--- src/rtl/dff_bist.sv ---
// dff_bist -- built-in self-test driver and response checker for a D flip-flop
// with active-low asynchronous set and reset.
//
// Every vector occupies one DRIVE -> WAIT -> CHECK slot. Vector 0 forces the
// flop into reset. Vectors 1..NUM_VECTORS come from an 8-bit Fibonacci LFSR
// (x^8+x^6+x^5+x^4+1, shifting left) that advances once per CHECK. Each
// response is compared against a golden model of the flop. Results are held
// in DONE until the next accepted start.
//
// Ports
//   clock      in   shared rising-edge clock (BIST and flop under test)
//   reset      in   asynchronous active-low reset
//   start      in   begin a run (sampled in IDLE, and in DONE once done is up)
//   dut_D      out  data to the flop
//   dut_set    out  active-low asynchronous set to the flop
//   dut_reset  out  active-low asynchronous reset to the flop
//   dut_Q      in   flop Q
//   dut_Qbar   in   flop Qbar
//   busy       out  run in progress
//   done       out  sticky run-complete flag
//   pass       out  1 iff err_count==0 (valid while done=1)
//   err_count  out  mismatching vectors, saturating at all-ones
//   vec_count  out  index of the vector in the current slot (0 = forced reset)
module dff_bist #(
  parameter int         NUM_VECTORS = 16,
  parameter logic [7:0] SEED        = 8'hA5,
  parameter int         ERR_W       = 4
) (
  input  logic             clock,
  input  logic             reset,
  input  logic             start,
  output logic             dut_D,
  output logic             dut_set,
  output logic             dut_reset,
  input  logic             dut_Q,
  input  logic             dut_Qbar,
  output logic             busy,
  output logic             done,
  output logic             pass,
  output logic [ERR_W-1:0] err_count,
  output logic [7:0]       vec_count
);

  typedef enum logic [2:0] {
    S_IDLE,
    S_DRIVE,
    S_WAIT,
    S_CHECK,
    S_DONE
  } state_t;

  localparam logic [7:0]       LAST_VEC = 8'(NUM_VECTORS);
  localparam logic [ERR_W-1:0] ERR_ONE  = 1;
  localparam logic [ERR_W-1:0] ERR_MAX  = '1;

  state_t     r_state;
  logic [7:0] r_lfsr;
  logic       w_exp_q;
  logic       w_mismatch;

  function automatic logic [7:0] lfsr_next(input logic [7:0] l);
    return {l[6:0], l[7] ^ l[5] ^ l[4] ^ l[3]};
  endfunction

  function automatic logic [ERR_W-1:0] sat_inc(input logic [ERR_W-1:0] c);
    return (c == ERR_MAX) ? c : c + ERR_ONE;
  endfunction

  // Golden model works on the vector still held on the drive outputs, which
  // stay stable from DRIVE through CHECK. Reset dominates set.
  assign w_exp_q    = !dut_reset ? 1'b0 : (!dut_set ? 1'b1 : dut_D);
  assign w_mismatch = (dut_Q != w_exp_q) || (dut_Qbar != !w_exp_q);

  always_ff @(posedge clock or negedge reset) begin
    if (!reset) begin
      r_state   <= S_IDLE;
      r_lfsr    <= SEED;
      dut_D     <= 1'b0;
      dut_set   <= 1'b1;
      dut_reset <= 1'b1;
      busy      <= 1'b0;
      done      <= 1'b0;
      pass      <= 1'b0;
      err_count <= '0;
      vec_count <= '0;
    end else begin
      case (r_state)
        S_IDLE: begin
          if (start) begin
            err_count <= '0;
            vec_count <= '0;
            done      <= 1'b0;
            pass      <= 1'b0;
            r_lfsr    <= SEED;
            r_state   <= S_DRIVE;
          end
        end

        // --- slot stage 1: apply vector (flop async set/reset acts now)
        S_DRIVE: begin
          busy <= 1'b1;
          if (vec_count == 8'd0) begin
            dut_D     <= 1'b0;
            dut_set   <= 1'b1;
            dut_reset <= 1'b0;
          end else begin
            dut_D <= r_lfsr[0];
            case (r_lfsr[2:1])
              2'b01:   begin dut_set <= 1'b0; dut_reset <= 1'b1; end
              2'b10:   begin dut_set <= 1'b1; dut_reset <= 1'b0; end
              default: begin dut_set <= 1'b1; dut_reset <= 1'b1; end
            endcase
          end
          r_state <= S_WAIT;
        end

        // --- slot stage 2: flop captures D on this edge
        S_WAIT: begin
          r_state <= S_CHECK;
        end

        // --- slot stage 3: sample response, advance generator
        S_CHECK: begin
          if (w_mismatch) begin
            err_count <= sat_inc(err_count);
          end
          r_lfsr <= lfsr_next(r_lfsr);
          if (vec_count == LAST_VEC) begin
            r_state <= S_DONE;
          end else begin
            vec_count <= vec_count + 8'd1;
            r_state   <= S_DRIVE;
          end
        end

        // First DONE cycle publishes the result and parks the drive lines;
        // a start is only accepted once done is visible, so a held start
        // still produces a one-cycle done pulse before relaunching.
        S_DONE: begin
          if (!done) begin
            done      <= 1'b1;
            pass      <= (err_count == '0);
            busy      <= 1'b0;
            dut_D     <= 1'b0;
            dut_set   <= 1'b1;
            dut_reset <= 1'b1;
          end else if (start) begin
            err_count <= '0;
            vec_count <= '0;
            done      <= 1'b0;
            pass      <= 1'b0;
            r_lfsr    <= SEED;
            r_state   <= S_DRIVE;
          end
        end

        default: r_state <= S_IDLE;
      endcase
    end
  end

endmodule

--- config.mk ---
export PLATFORM = ihp-sg13g2
export DESIGN_NAME = dff_bist
export DESIGN_NICKNAME = d
export VERILOG_FILES = /design/src/rtl/dff_bist.sv
export SDC_FILE = /design/constraint.sdc
export NUM_CORES = 1
export LEC_CHECK = 0
export ABC_CLOCK_PERIOD_IN_PS = 940
export BUFFER_PORTS_ARGS = -buffer_cell sg13g2_buf_2
export CAP_MARGIN = 40
export CORE_ASPECT_RATIO = 0.9
export CORE_MARGIN = 20
export CORE_UTILIZATION = 25
export CTS_BUF_LIST = sg13g2_buf_8
export DETAILED_ROUTE_END_ITERATION = 8
export SLEW_MARGIN = 20
export SYNTH_ARGS = -nofsm -noshare
export SYNTH_HDL_FRONTEND = slang
export SYNTH_SLANG_ARGS = --single-unit
--- constraint.sdc ---
create_clock -name clock -period 0.94 [get_ports clock]
set_input_delay 0.141 -clock clock [delete_from_list [all_inputs] [get_ports clock]]
set_output_delay 0.141 -clock clock [all_outputs]
set_load 0.05 [all_outputs]
==> results.sh, run 1 <==
export IMPL_outcome="completed"
export IMPL_required_ps=990
export IMPL_metal3WireLength_um=2624
export IMPL_ant_nets=0
export IMPL_swShare_pct=32.05
export IMPL_p_switching_uw=1762
export IMPL_finish_utilization_pct=33.08
export IMPL_grt_pass1_vias=1415
export IMPL_metal4_length_um=61
export IMPL_drtPass1Iterations=4
export IMPL_wl_um=5277
export IMPL_antenna_found_initial=0
export IMPL_end_kind="flop"
export IMPL_tightestPinTransition_ps=214.5
export IMPL_period_needed_ps=932.0
export IMPL_p_int_uw=3737
export IMPL_holdCritPathClass="in -> async"
export IMPL_cp_arrival_ps=990
export IMPL_max_cap_violations=0
export IMPL_fmax_mhz=1073
export IMPL_drv_fanout=0
export IMPL_seqPwrFrac_pct=45.7
export IMPL_yosys_area_top_type="dfrbpq_1"
export IMPL_period_share_pct=99.15
export IMPL_clk_pin_slew_ps=30
export IMPL_drc=0
export IMPL_cts_tree="built"
export IMPL_p_clk_share_pct=20.2
export IMPL_placed_cells=212
export IMPL_power_uw=5500
export IMPL_clk_path_buf_depth=2
export IMPL_core_sq_mm=0.01039
export IMPL_grt_pass1_wl_um=8431
export IMPL_syn_mean_instance_area_sq_um=16.64
export IMPL_setup_viol=0
export IMPL_clk_latency_ps=170
export IMPL_die_h_um=139.1
export IMPL_via_per_inst=5.887
export IMPL_die_area_sq_mm=0.02089
export IMPL_yosysSeqAreaShare_pct=52.06
export IMPL_drive_above_1_share_pct=25.97
export IMPL_cts_root_buffer="buf_8"
export IMPL_hold_worst_slack_ps=222.3
export IMPL_grt_ovfl_total=0
export IMPL_finalNetCount=231
export IMPL_tap_cells=0
export IMPL_drtIter0Drc=47
export IMPL_slew_limit_headroom_pct=91.45
export IMPL_p_leak_uw=0.4491
export IMPL_placementRows=25
export IMPL_routedWlPerCell_um=22.84
export IMPL_place_hpwl_um=4172
export IMPL_finClkSkew_ps=4.162
export IMPL_fin_cells=231
export IMPL_htreeDepth=3
export IMPL_area_growth_pct=25.93
export IMPL_cp_max_fo=6
export IMPL_final_area_sq_mm=0.003436
export IMPL_placed_area_sq_mm=0.003119
export IMPL_power_frac_comb_pct=34.0
export IMPL_floorplan_initialDensity_pct=26.27
export IMPL_vdd_drop_max_mv=13.80
export IMPL_grt_usage_pct=3.717
export IMPL_yosys_top_cells_area="dfrbpq_1, o21ai_1, nand3_1, xnor2_1, nand2_1"
export IMPL_criticalPathCategory="reg -> reg"
export IMPL_ioPinCount=23
export IMPL_place_gp_congestion=0.4785
export IMPL_cts_buffers=9
export IMPL_wl_metal2_um=2591
export IMPL_ys_seq_elements=29
export IMPL_synth_area_sq_mm=0.002729
export IMPL_netlist_instances=164
export IMPL_synth_distinct_cells=25
export IMPL_portBuffers=22
export IMPL_hold_viol=0
export IMPL_synth_top_flop_cell="dfrbpq_1"
export IMPL_antenna_diode_count=0
export IMPL_slew_violations=0
export IMPL_cts_hold_buffers_added=0
export IMPL_vias=1360
export IMPL_start_kind="flop"
export IMPL_clock_sinks=29
export IMPL_yosys_warnings=1
export IMPL_syn_nets=169
export IMPL_dieWidth_um=150.1
export IMPL_yosys_area_top_type_share_pct=52.06
export IMPL_pwr_density_cell_mw_per_mm2=1600
export IMPL_grt_max_degree=9
export IMPL_rsz0062_at_grt="yes"
[final cells by class]
| cell class | instances | area [sq um] |
|---|---|---|
| clock buffer | 9 | 212.3 |
| clock inverter | 7 | 38.10 |
| fill | 704 | 6951 |
| inverter | 14 | 78.02 |
| multi-input combinational | 115 | 1141 |
| sequential | 29 | 1437 |
| timing repair buffer | 57 | 529.8 |
[critical path, stage by stage, from the launching register on]
cell and delay (ps):
dfrbpq_1 170, nand3b_1 140, buf_8 120, buf_2 90, nor3_1 130, xnor2_1 120
nor2_1 40
[synthesized netlist by cell type (3+ instances only)]
master	n
a21oi_1	5
a221oi_1	3
a22oi_1	4
and2_1	7
buf_4	4
dfrbpq_1	29
inv_1	14
nand2_1	11
nand2b_1	4
nand3_1	18
nand3b_1	3
nand4_1	3
nor2_1	11
nor2b_1	3
nor3_1	5
o21ai_1	22
xnor2_1	6
[worst paths after layout]
check	to	slack [ps]	depth (start not counted)	start
min in group clock	r_state[2]	250	4	start
max	vec_count[2]	8	6	r_state[2]
max in group asynchronous	vec_count[4]	430	2	reset
min reg2reg	r_lfsr[7]	280	1	r_lfsr[6]
max reg2reg	vec_count[2]	8	6	r_state[2]
min	r_lfsr[4]	220	1	reset
[per-layer routing]
metal | global-route usage [%] | part of all wire (%)
Metal3 | 6.727 | 50
Metal2 | 8.261 | 49
Metal4 | 0 | 1.2
Metal5 | 0 | 0
[sequential cells by signal, indices dropped and copies added (netlist names), 3 cells and up]
register	count
err_count	4
r_state	3
r_lfsr	8
vec_count	8
[per-stage QoR]
stage               setup slack (ps)  setup TNS, ps
floorplan                      9.137              0
global placement              -20.22         -78.70
detailed placement            -29.41         -65.90
CTS                          -0.8419        -0.8419
global route                  -56.93         -310.6
finish                         8.010              0
[layout by cell type (no fill, tap or decap), types with 9 or more instances in the layout]
cell type  netlist  routed
buf_1            0      23
nand3_1         18      18
nand2_1         11      11
dfrbpq_2         0       9
dfrbpq_1        29      20
nor2_1          11       9
buf_8            2      12
inv_1           14      20
buf_2            0      29
o21ai_1         22      22
[power by group through the flow]
stage	clock network, uW	registers, uW	logic (uW)
floorplan	0	2790	953
global placement	0	2510	1780
detailed placement	0	2520	1790
CTS	1130	2520	1820
global route	1190	2550	2060
finish	1110	2520	1870
[logic make-up after synthesis]
family / after synthesis / share of synthesized area [%]
buf+inv: 20 / 6.649
simple gates: 74 / 25.40
compound gates: 34 / 12.16
xor+xnor: 7 / 3.724
flops: 29 / 52.06
[repair_timing]
item                       CTS  global route
setup endpoints to repair   11            20
pin swaps                    4            13
gates resized for setup      3             7
setup buffers                1             2
(Power assumes the default switching activity.)
==> run 2, diff against run 1 <==
--- a/config.mk
+++ b/config.mk
@@ -8,11 +8,14 @@
 export ABC_CLOCK_PERIOD_IN_PS = 940
 export BUFFER_PORTS_ARGS = -buffer_cell sg13g2_buf_2
 export CAP_MARGIN = 40
+export CELL_PAD_IN_SITES_DETAIL_PLACEMENT = 1
+export CELL_PAD_IN_SITES_GLOBAL_PLACEMENT = 1
 export CORE_ASPECT_RATIO = 0.9
 export CORE_MARGIN = 20
 export CORE_UTILIZATION = 25
 export CTS_BUF_LIST = sg13g2_buf_8
 export DETAILED_ROUTE_END_ITERATION = 8
+export PLACE_DENSITY_LB_ADDON = 0.1
 export SLEW_MARGIN = 20
 export SYNTH_ARGS = -nofsm -noshare
 export SYNTH_HDL_FRONTEND = slang
==> run 2 against run 1 <==
The flow now finishes with violations (setup timing). Highest routed layer unchanged. Routed wire length is 14% higher. Register-to-register slack worse by 20 ps. Largest power group unchanged. Setup slack worse by 19 ps.
==> results.sh, run 2 (same netlist as run 1, synthesis figures left out) <==
export IMPL_outcome="finished with violations"
export IMPL_violations="setup timing"
export IMPL_portBuffers=22
export IMPL_use_metal3_pct=7.691
export IMPL_swShare_pct=32.48
export IMPL_cts_hold_buffers_added=0
export IMPL_drtPass1Iterations=4
export IMPL_clk_latency_ps=170
export IMPL_required_ps=970
export IMPL_p_int_uw=3737
export IMPL_criticalPathCategory="reg -> reg"
export IMPL_cts_buffers=9
export IMPL_use_metal4_pct=0
export IMPL_drv_fanout=0
export IMPL_clock_sinks=29
export IMPL_grt_pass1_vias=1447
export IMPL_p_switching_uw=1798
export IMPL_wl_um=6031
export IMPL_htreeDepth=3
export IMPL_setup_viol=1
export IMPL_cp_max_fo=7
export IMPL_rsz0062_at_grt="yes"
export IMPL_floorplan_initialDensity_pct=26.27
export IMPL_pre_cts_slack_ps=-16.21
export IMPL_core_sq_mm=0.01039
export IMPL_cts_tree="built"
export IMPL_slew_violations=0
export IMPL_vias=1326
export IMPL_area_growth_pct=26.26
export IMPL_placementRows=25
export IMPL_grt_ovfl_total=0
export IMPL_die_area_sq_mm=0.02089
export IMPL_vdd_drop_max_mv=16.81
export IMPL_cp_arrival_ps=980
export IMPL_grt_max_degree=9
export IMPL_cts_root_buffer="buf_8"
export IMPL_drc=0
export IMPL_seqPwrFrac_pct=45.8
export IMPL_grt_usage_pct=4.151
export IMPL_ant_nets=0
export IMPL_power_frac_comb_pct=34.0
export IMPL_metal2_usage_pct=9.000
export IMPL_end_kind="flop"
export IMPL_max_cap_violations=0
export IMPL_place_hpwl_um=4692
export IMPL_antenna_found_initial=0
export IMPL_setup_ws_ps=-10.62
export IMPL_clk_pin_slew_ps=30
export IMPL_p_clk_share_pct=20.2
export IMPL_finClkSkew_ps=3.553
export IMPL_clk_path_buf_depth=2
export IMPL_period_share_pct=101.1
export IMPL_period_needed_ps=950.6
export IMPL_mostFrequentLayoutCell="buf_2"
export IMPL_mostFrequentLayoutCells="buf_2, buf_1, o21ai_1"
export IMPL_ioPinCount=23
export IMPL_die_h_um=139.1
export IMPL_drive_above_1_share_pct=27.90
export IMPL_pwr_density_cell_mw_per_mm2=1606
export IMPL_start_kind="flop"
export IMPL_p_leak_uw=0.4277
export IMPL_busiest_layer="Metal2"
export IMPL_antenna_diode_count=0
export IMPL_slew_limit_headroom_pct=92.26
export IMPL_setup_tns_ps=-10.62
export IMPL_tap_cells=0
export IMPL_hold_viol=0
export IMPL_dieWidth_um=150.1
export IMPL_drtIter0Drc=59
export IMPL_largestRegisters="r_lfsr x8, vec_count x8, err_count x4"
export IMPL_place_gp_congestion=0.4961
export IMPL_via_per_inst=5.691
export IMPL_fmax_mhz=1052
export IMPL_finalNetCount=233
export IMPL_grt_pass1_wl_um=9338
export IMPL_routedWlPerCell_um=25.88
export IMPL_tightestPinTransition_ps=194.1
export IMPL_holdCritPathClass="in -> async"
export IMPL_finish_utilization_pct=33.17
[run 2: changes by cell type in the layout (fill, tap and decap cells not counted), moves of 2 or more]
| cell | before | now |
|---|---|---|
| buf_8 | 12 | 10 |
| buf_2 | 29 | 31 |
| dfrbpq_1 | 20 | 18 |
| dfrbpq_2 | 9 | 11 |
| buf_1 | 23 | 25 |
[run 2: power groups by stage]
stage | registers (uW) | clock network [uW] | logic (uW)
floorplan | 2790 | 0 | 953
global placement | 2530 | 0 | 1820
detailed placement | 2540 | 0 | 1840
CTS | 2540 | 1150 | 1860
global route | 2580 | 1210 | 2070
finish | 2530 | 1120 | 1880
[run 2: layout make-up]
| class | instances | area, sq um |
|---|---|---|
| inverter | 14 | 78.02 |
| sequential | 29 | 1441 |
| multi-input combinational | 115 | 1161 |
| clock buffer | 9 | 212.3 |
| timing repair buffer | 59 | 515.3 |
| fill | 775 | 6942 |
| clock inverter | 7 | 38.10 |
[run 2: stage by stage]
| step | hold WS (ps) | area (sq um) | cells | total power (uW) |
|---|---|---|---|---|
| after global placement | 263.7 | 3135 | 215 | 4352 |
| after global routing | 221.5 | 3446 | 233 | 5854 |
| after floorplan | 238.0 | 2745 | 164 | 3742 |
| final | 225.1 | 3446 | 233 | 5535 |
| after CTS | 221.6 | 3395 | 231 | 5550 |
| after detailed placement | 273.1 | 3135 | 215 | 4381 |
[run 2: layer usage]
metal	wire length (um)	part of all wire, %	vias to the layer above
Metal5	0	0	-
Metal4	3	0.050	0
Metal3	2881	48	2
Metal2	3145	52	592
Metal1	-	-	732
[run 2: path summary, 6_finish.rpt]
path                       slack, ps  cells past startpoint           end        from
max in group asynchronous        490                      2  vec_count[1]       reset
hold / removal                   230                      1     r_lfsr[4]       reset
setup reg to reg                 -10                      5  err_count[1]  r_state[0]
setup / recovery                 -10                      5  err_count[1]  r_state[0]
min in group clock               250                      4    r_state[2]       start
hold reg to reg                  280                      1     r_lfsr[7]   r_lfsr[6]
[run 2: critical path, stage by stage, from the launching register on]
cell	delay, ps
dfrbpq_2	190
nand3b_1	120
buf_8	110
buf_1	90
nor3_1	170
a221oi_1	120
[run 2: repair_timing]
item                       in CTS  in global routing
setup endpoints to repair       5                 19
pin swaps                       8                 13
setup buffers                   0                  2
cloned                          0                  0
gates resized for setup         4                  8
==> run 3, diff against run 2 <==
--- a/config.mk
+++ b/config.mk
@@ -5,7 +5,7 @@
 export SDC_FILE = /design/constraint.sdc
 export NUM_CORES = 1
 export LEC_CHECK = 0
-export ABC_CLOCK_PERIOD_IN_PS = 940
+export ABC_CLOCK_PERIOD_IN_PS = 1100
 export BUFFER_PORTS_ARGS = -buffer_cell sg13g2_buf_2
 export CAP_MARGIN = 40
 export CELL_PAD_IN_SITES_DETAIL_PLACEMENT = 1
@@ -15,7 +15,9 @@
 export CORE_UTILIZATION = 25
 export CTS_BUF_LIST = sg13g2_buf_8
 export DETAILED_ROUTE_END_ITERATION = 8
+export GPL_TIMING_DRIVEN = 0
 export PLACE_DENSITY_LB_ADDON = 0.1
+export RECOVER_POWER = 100
 export SLEW_MARGIN = 20
 export SYNTH_ARGS = -nofsm -noshare
 export SYNTH_HDL_FRONTEND = slang
==> constraint.sdc (replaced) <==
create_clock -name clock -period 1.1 [get_ports clock]
set_input_delay 0.165 -clock clock [delete_from_list [all_inputs] [get_ports clock]]
set_output_delay 0.165 -clock clock [all_outputs]
set_load 0.05 [all_outputs]
==> run 3 against run 2 <==
The run now ends clean. Sequential share of layout area fell by 0.32 points. Utilization fell by 0.12 points. Die area did not move. Non-clock buffer count fell by 6. Total power fell by 12%. Global-route usage rose by 0.39 points. Largest cell class unchanged. Highest routed layer unchanged.
==> results.sh, run 3 (same netlist as run 1, synthesis figures left out) <==
export IMPL_clk_pin_slew_ps=30
export IMPL_critPathTopFamily="simple AND/OR/NAND/NOR gates"
export IMPL_cts_buffers=9
export IMPL_tap_cells=0
export IMPL_floorplan_initialDensity_pct=26.27
export IMPL_clk_path_buf_depth=2
export IMPL_crit_chain="nand3b_1 -> buf_8 -> nor4_2 -> and2_1 -> o21ai_1"
export IMPL_finClkSkew_ps=2.870
export IMPL_ant_nets=0
export IMPL_routedWlPerCell_um=29.36
export IMPL_drtIter0Drc=33
export IMPL_mostFrequentLayoutCell="buf_1"
export IMPL_p_switching_uw=1569
export IMPL_grt_max_degree=9
export IMPL_cts_root_buffer="buf_8"
export IMPL_hold_viol=0
export IMPL_holdCritPathClass="in -> reg"
export IMPL_tightestPinTransition_ps=253.6
export IMPL_period_share_pct=93.57
export IMPL_crit_buf_inv=1
export IMPL_area_growth_pct=25.80
export IMPL_placed_cells=197
export IMPL_grt_pass1_vias=1488
export IMPL_r2r_start="r_state[0]"
export IMPL_via_per_inst=6.148
export IMPL_end_kind="flop"
export IMPL_drive_above_1_share_pct=15.70
export IMPL_setup_viol=0
export IMPL_grt_usage_pct=4.541
export IMPL_ff2ff_path_depth=5
export IMPL_rrSetupSlack_ps=70
export IMPL_slowest_delay_ps=220
export IMPL_pwr_density_cell_mw_per_mm2=1413
export IMPL_required_ps=1150
export IMPL_clk_latency_ps=170
export IMPL_outcome="completed"
export IMPL_vdd_drop_max_mv=11.82
export IMPL_antenna_found_initial=0
export IMPL_p_clk_share_pct=19.4
export IMPL_finalNetCount=227
export IMPL_max_cap_violations=0
export IMPL_ioPinCount=23
export IMPL_cp_max_fo=8
export IMPL_core_sq_mm=0.01039
export IMPL_hold_worst_slack_ps=277.9
export IMPL_htreeDepth=3
export IMPL_vias=1371
export IMPL_setup_ws_ps=70.77
export IMPL_drv_fanout=0
export IMPL_pre_cts_slack_ps=-689.5
export IMPL_p_leak_uw=0.4347
export IMPL_placementRows=25
export IMPL_criticalPathCategory="reg -> reg"
export IMPL_power_frac_comb_pct=35.6
export IMPL_reg2reg_to="vec_count[7]"
export IMPL_seqPwrFrac_pct=45.0
export IMPL_largestRegisters="r_lfsr x8, vec_count x8, err_count x4"
export IMPL_hp_start="start"
export IMPL_die_area_sq_mm=0.02089
export IMPL_start_kind="flop"
export IMPL_holdPathStages=4
export IMPL_clock_sinks=29
export IMPL_wl_um=6548
export IMPL_swShare_pct=32.35
export IMPL_setup_tns_ps=0
export IMPL_rsz0062_at_grt="yes"
export IMPL_drc=0
export IMPL_slew_limit_headroom_pct=89.89
export IMPL_drtPass1Iterations=4
export IMPL_fmax_mhz=971.6
export IMPL_p_int_uw=3281
export IMPL_mostFrequentLayoutCells="buf_1, dfrbpq_1, o21ai_1"
export IMPL_dieWidth_um=150.1
export IMPL_fin_cells=223
export IMPL_slowest_stage="dfrbpq_2"
export IMPL_cp_arrival_ps=1080
export IMPL_place_hpwl_um=4749
export IMPL_antenna_diode_count=0
export IMPL_place_gp_congestion=0.4892
export IMPL_min_to="r_state[2]"
export IMPL_portBuffers=22
export IMPL_cts_tree="built"
export IMPL_period_needed_ps=1029
export IMPL_grt_ovfl_total=0
export IMPL_slew_violations=0
export IMPL_grt_pass1_wl_um=10200
export IMPL_die_h_um=139.1
==> run 3: changes by cell type in the layout (fill, tap and decap cells not counted), moves of 2 or more <==
cell and delta:
inv_1 -3, buf_1 +11, dfrbpq_2 -9, buf_16 +2
dfrbpq_1 +9, buf_8 +3, buf_2 -23
==> run 3: final cells by class <==
cell class / instances / area, sq um
inverter: 14 / 76.20
fill: 752 / 6955
buffer: 4 / 97.98
sequential: 29 / 1424
clock inverter: 3 / 16.33
clock buffer: 9 / 212.3
timing repair buffer: 49 / 464.5
multi-input combinational: 115 / 1141
==> run 3: worst min-delay path, delay by kind of cell <==
kind | cells | cell delay, ps
AO/OA/AOI/OAI | 1 | 40
buffers and inverters | 1 | 90
AND/OR/NAND/NOR | 2 | 120
==> run 3: timing repair <==
item / CTS / global route
pin swaps: 5 / 8
setup buffers: 10 / 7
setup endpoints to repair: 20 / 19
hold buffers: 0 / 0
gates resized for setup: 20 / 6
==> run 3: worst max-delay path by stage <==
stage,start,to,cells past startpoint
3_3_place_gp,r_state[1],r_lfsr[5],6
4_1_cts,r_state[2],r_lfsr[4],8
5_1_grt,r_state[0],vec_count[7],5
3_5_place_dp,r_state[2],r_lfsr[7],11
6_report,r_state[0],vec_count[7],5
2_1_floorplan,vec_count[1],vec_count[7],4
==> run 3: per-layer routing <==
layer	vias to the layer above	wire length, um	part of all wire, %	global-route usage [%]
Metal5	-	0	0	0
Metal4	0	84	1.3	0
Metal3	10	2915	45	7.364
Metal2	645	3548	54	11.17
Metal1	716	-	-	-
==> run 3: power groups by stage <==
| stage | Sequential (uW) | Combinational, uW | Clock [uW] |
|---|---|---|---|
| finish | 2180 | 1730 | 940 |
| global route | 2230 | 1890 | 996 |
| CTS | 2200 | 1720 | 956 |
| detailed placement | 2200 | 1480 | 0 |
| global placement | 2180 | 1400 | 0 |
| floorplan | 2360 | 814 | 0 |
==> run 3: stage by stage <==
step                      area [sq um]  util, %  power (uW)
after global placement            2928    28.19        3580
after CTS                         3404    32.77        4878
after global routing              3433    33.05        5122
after floorplan                   2729        -        3178
after detailed placement          3008    28.96        3684
final                             3433    33.05        4850
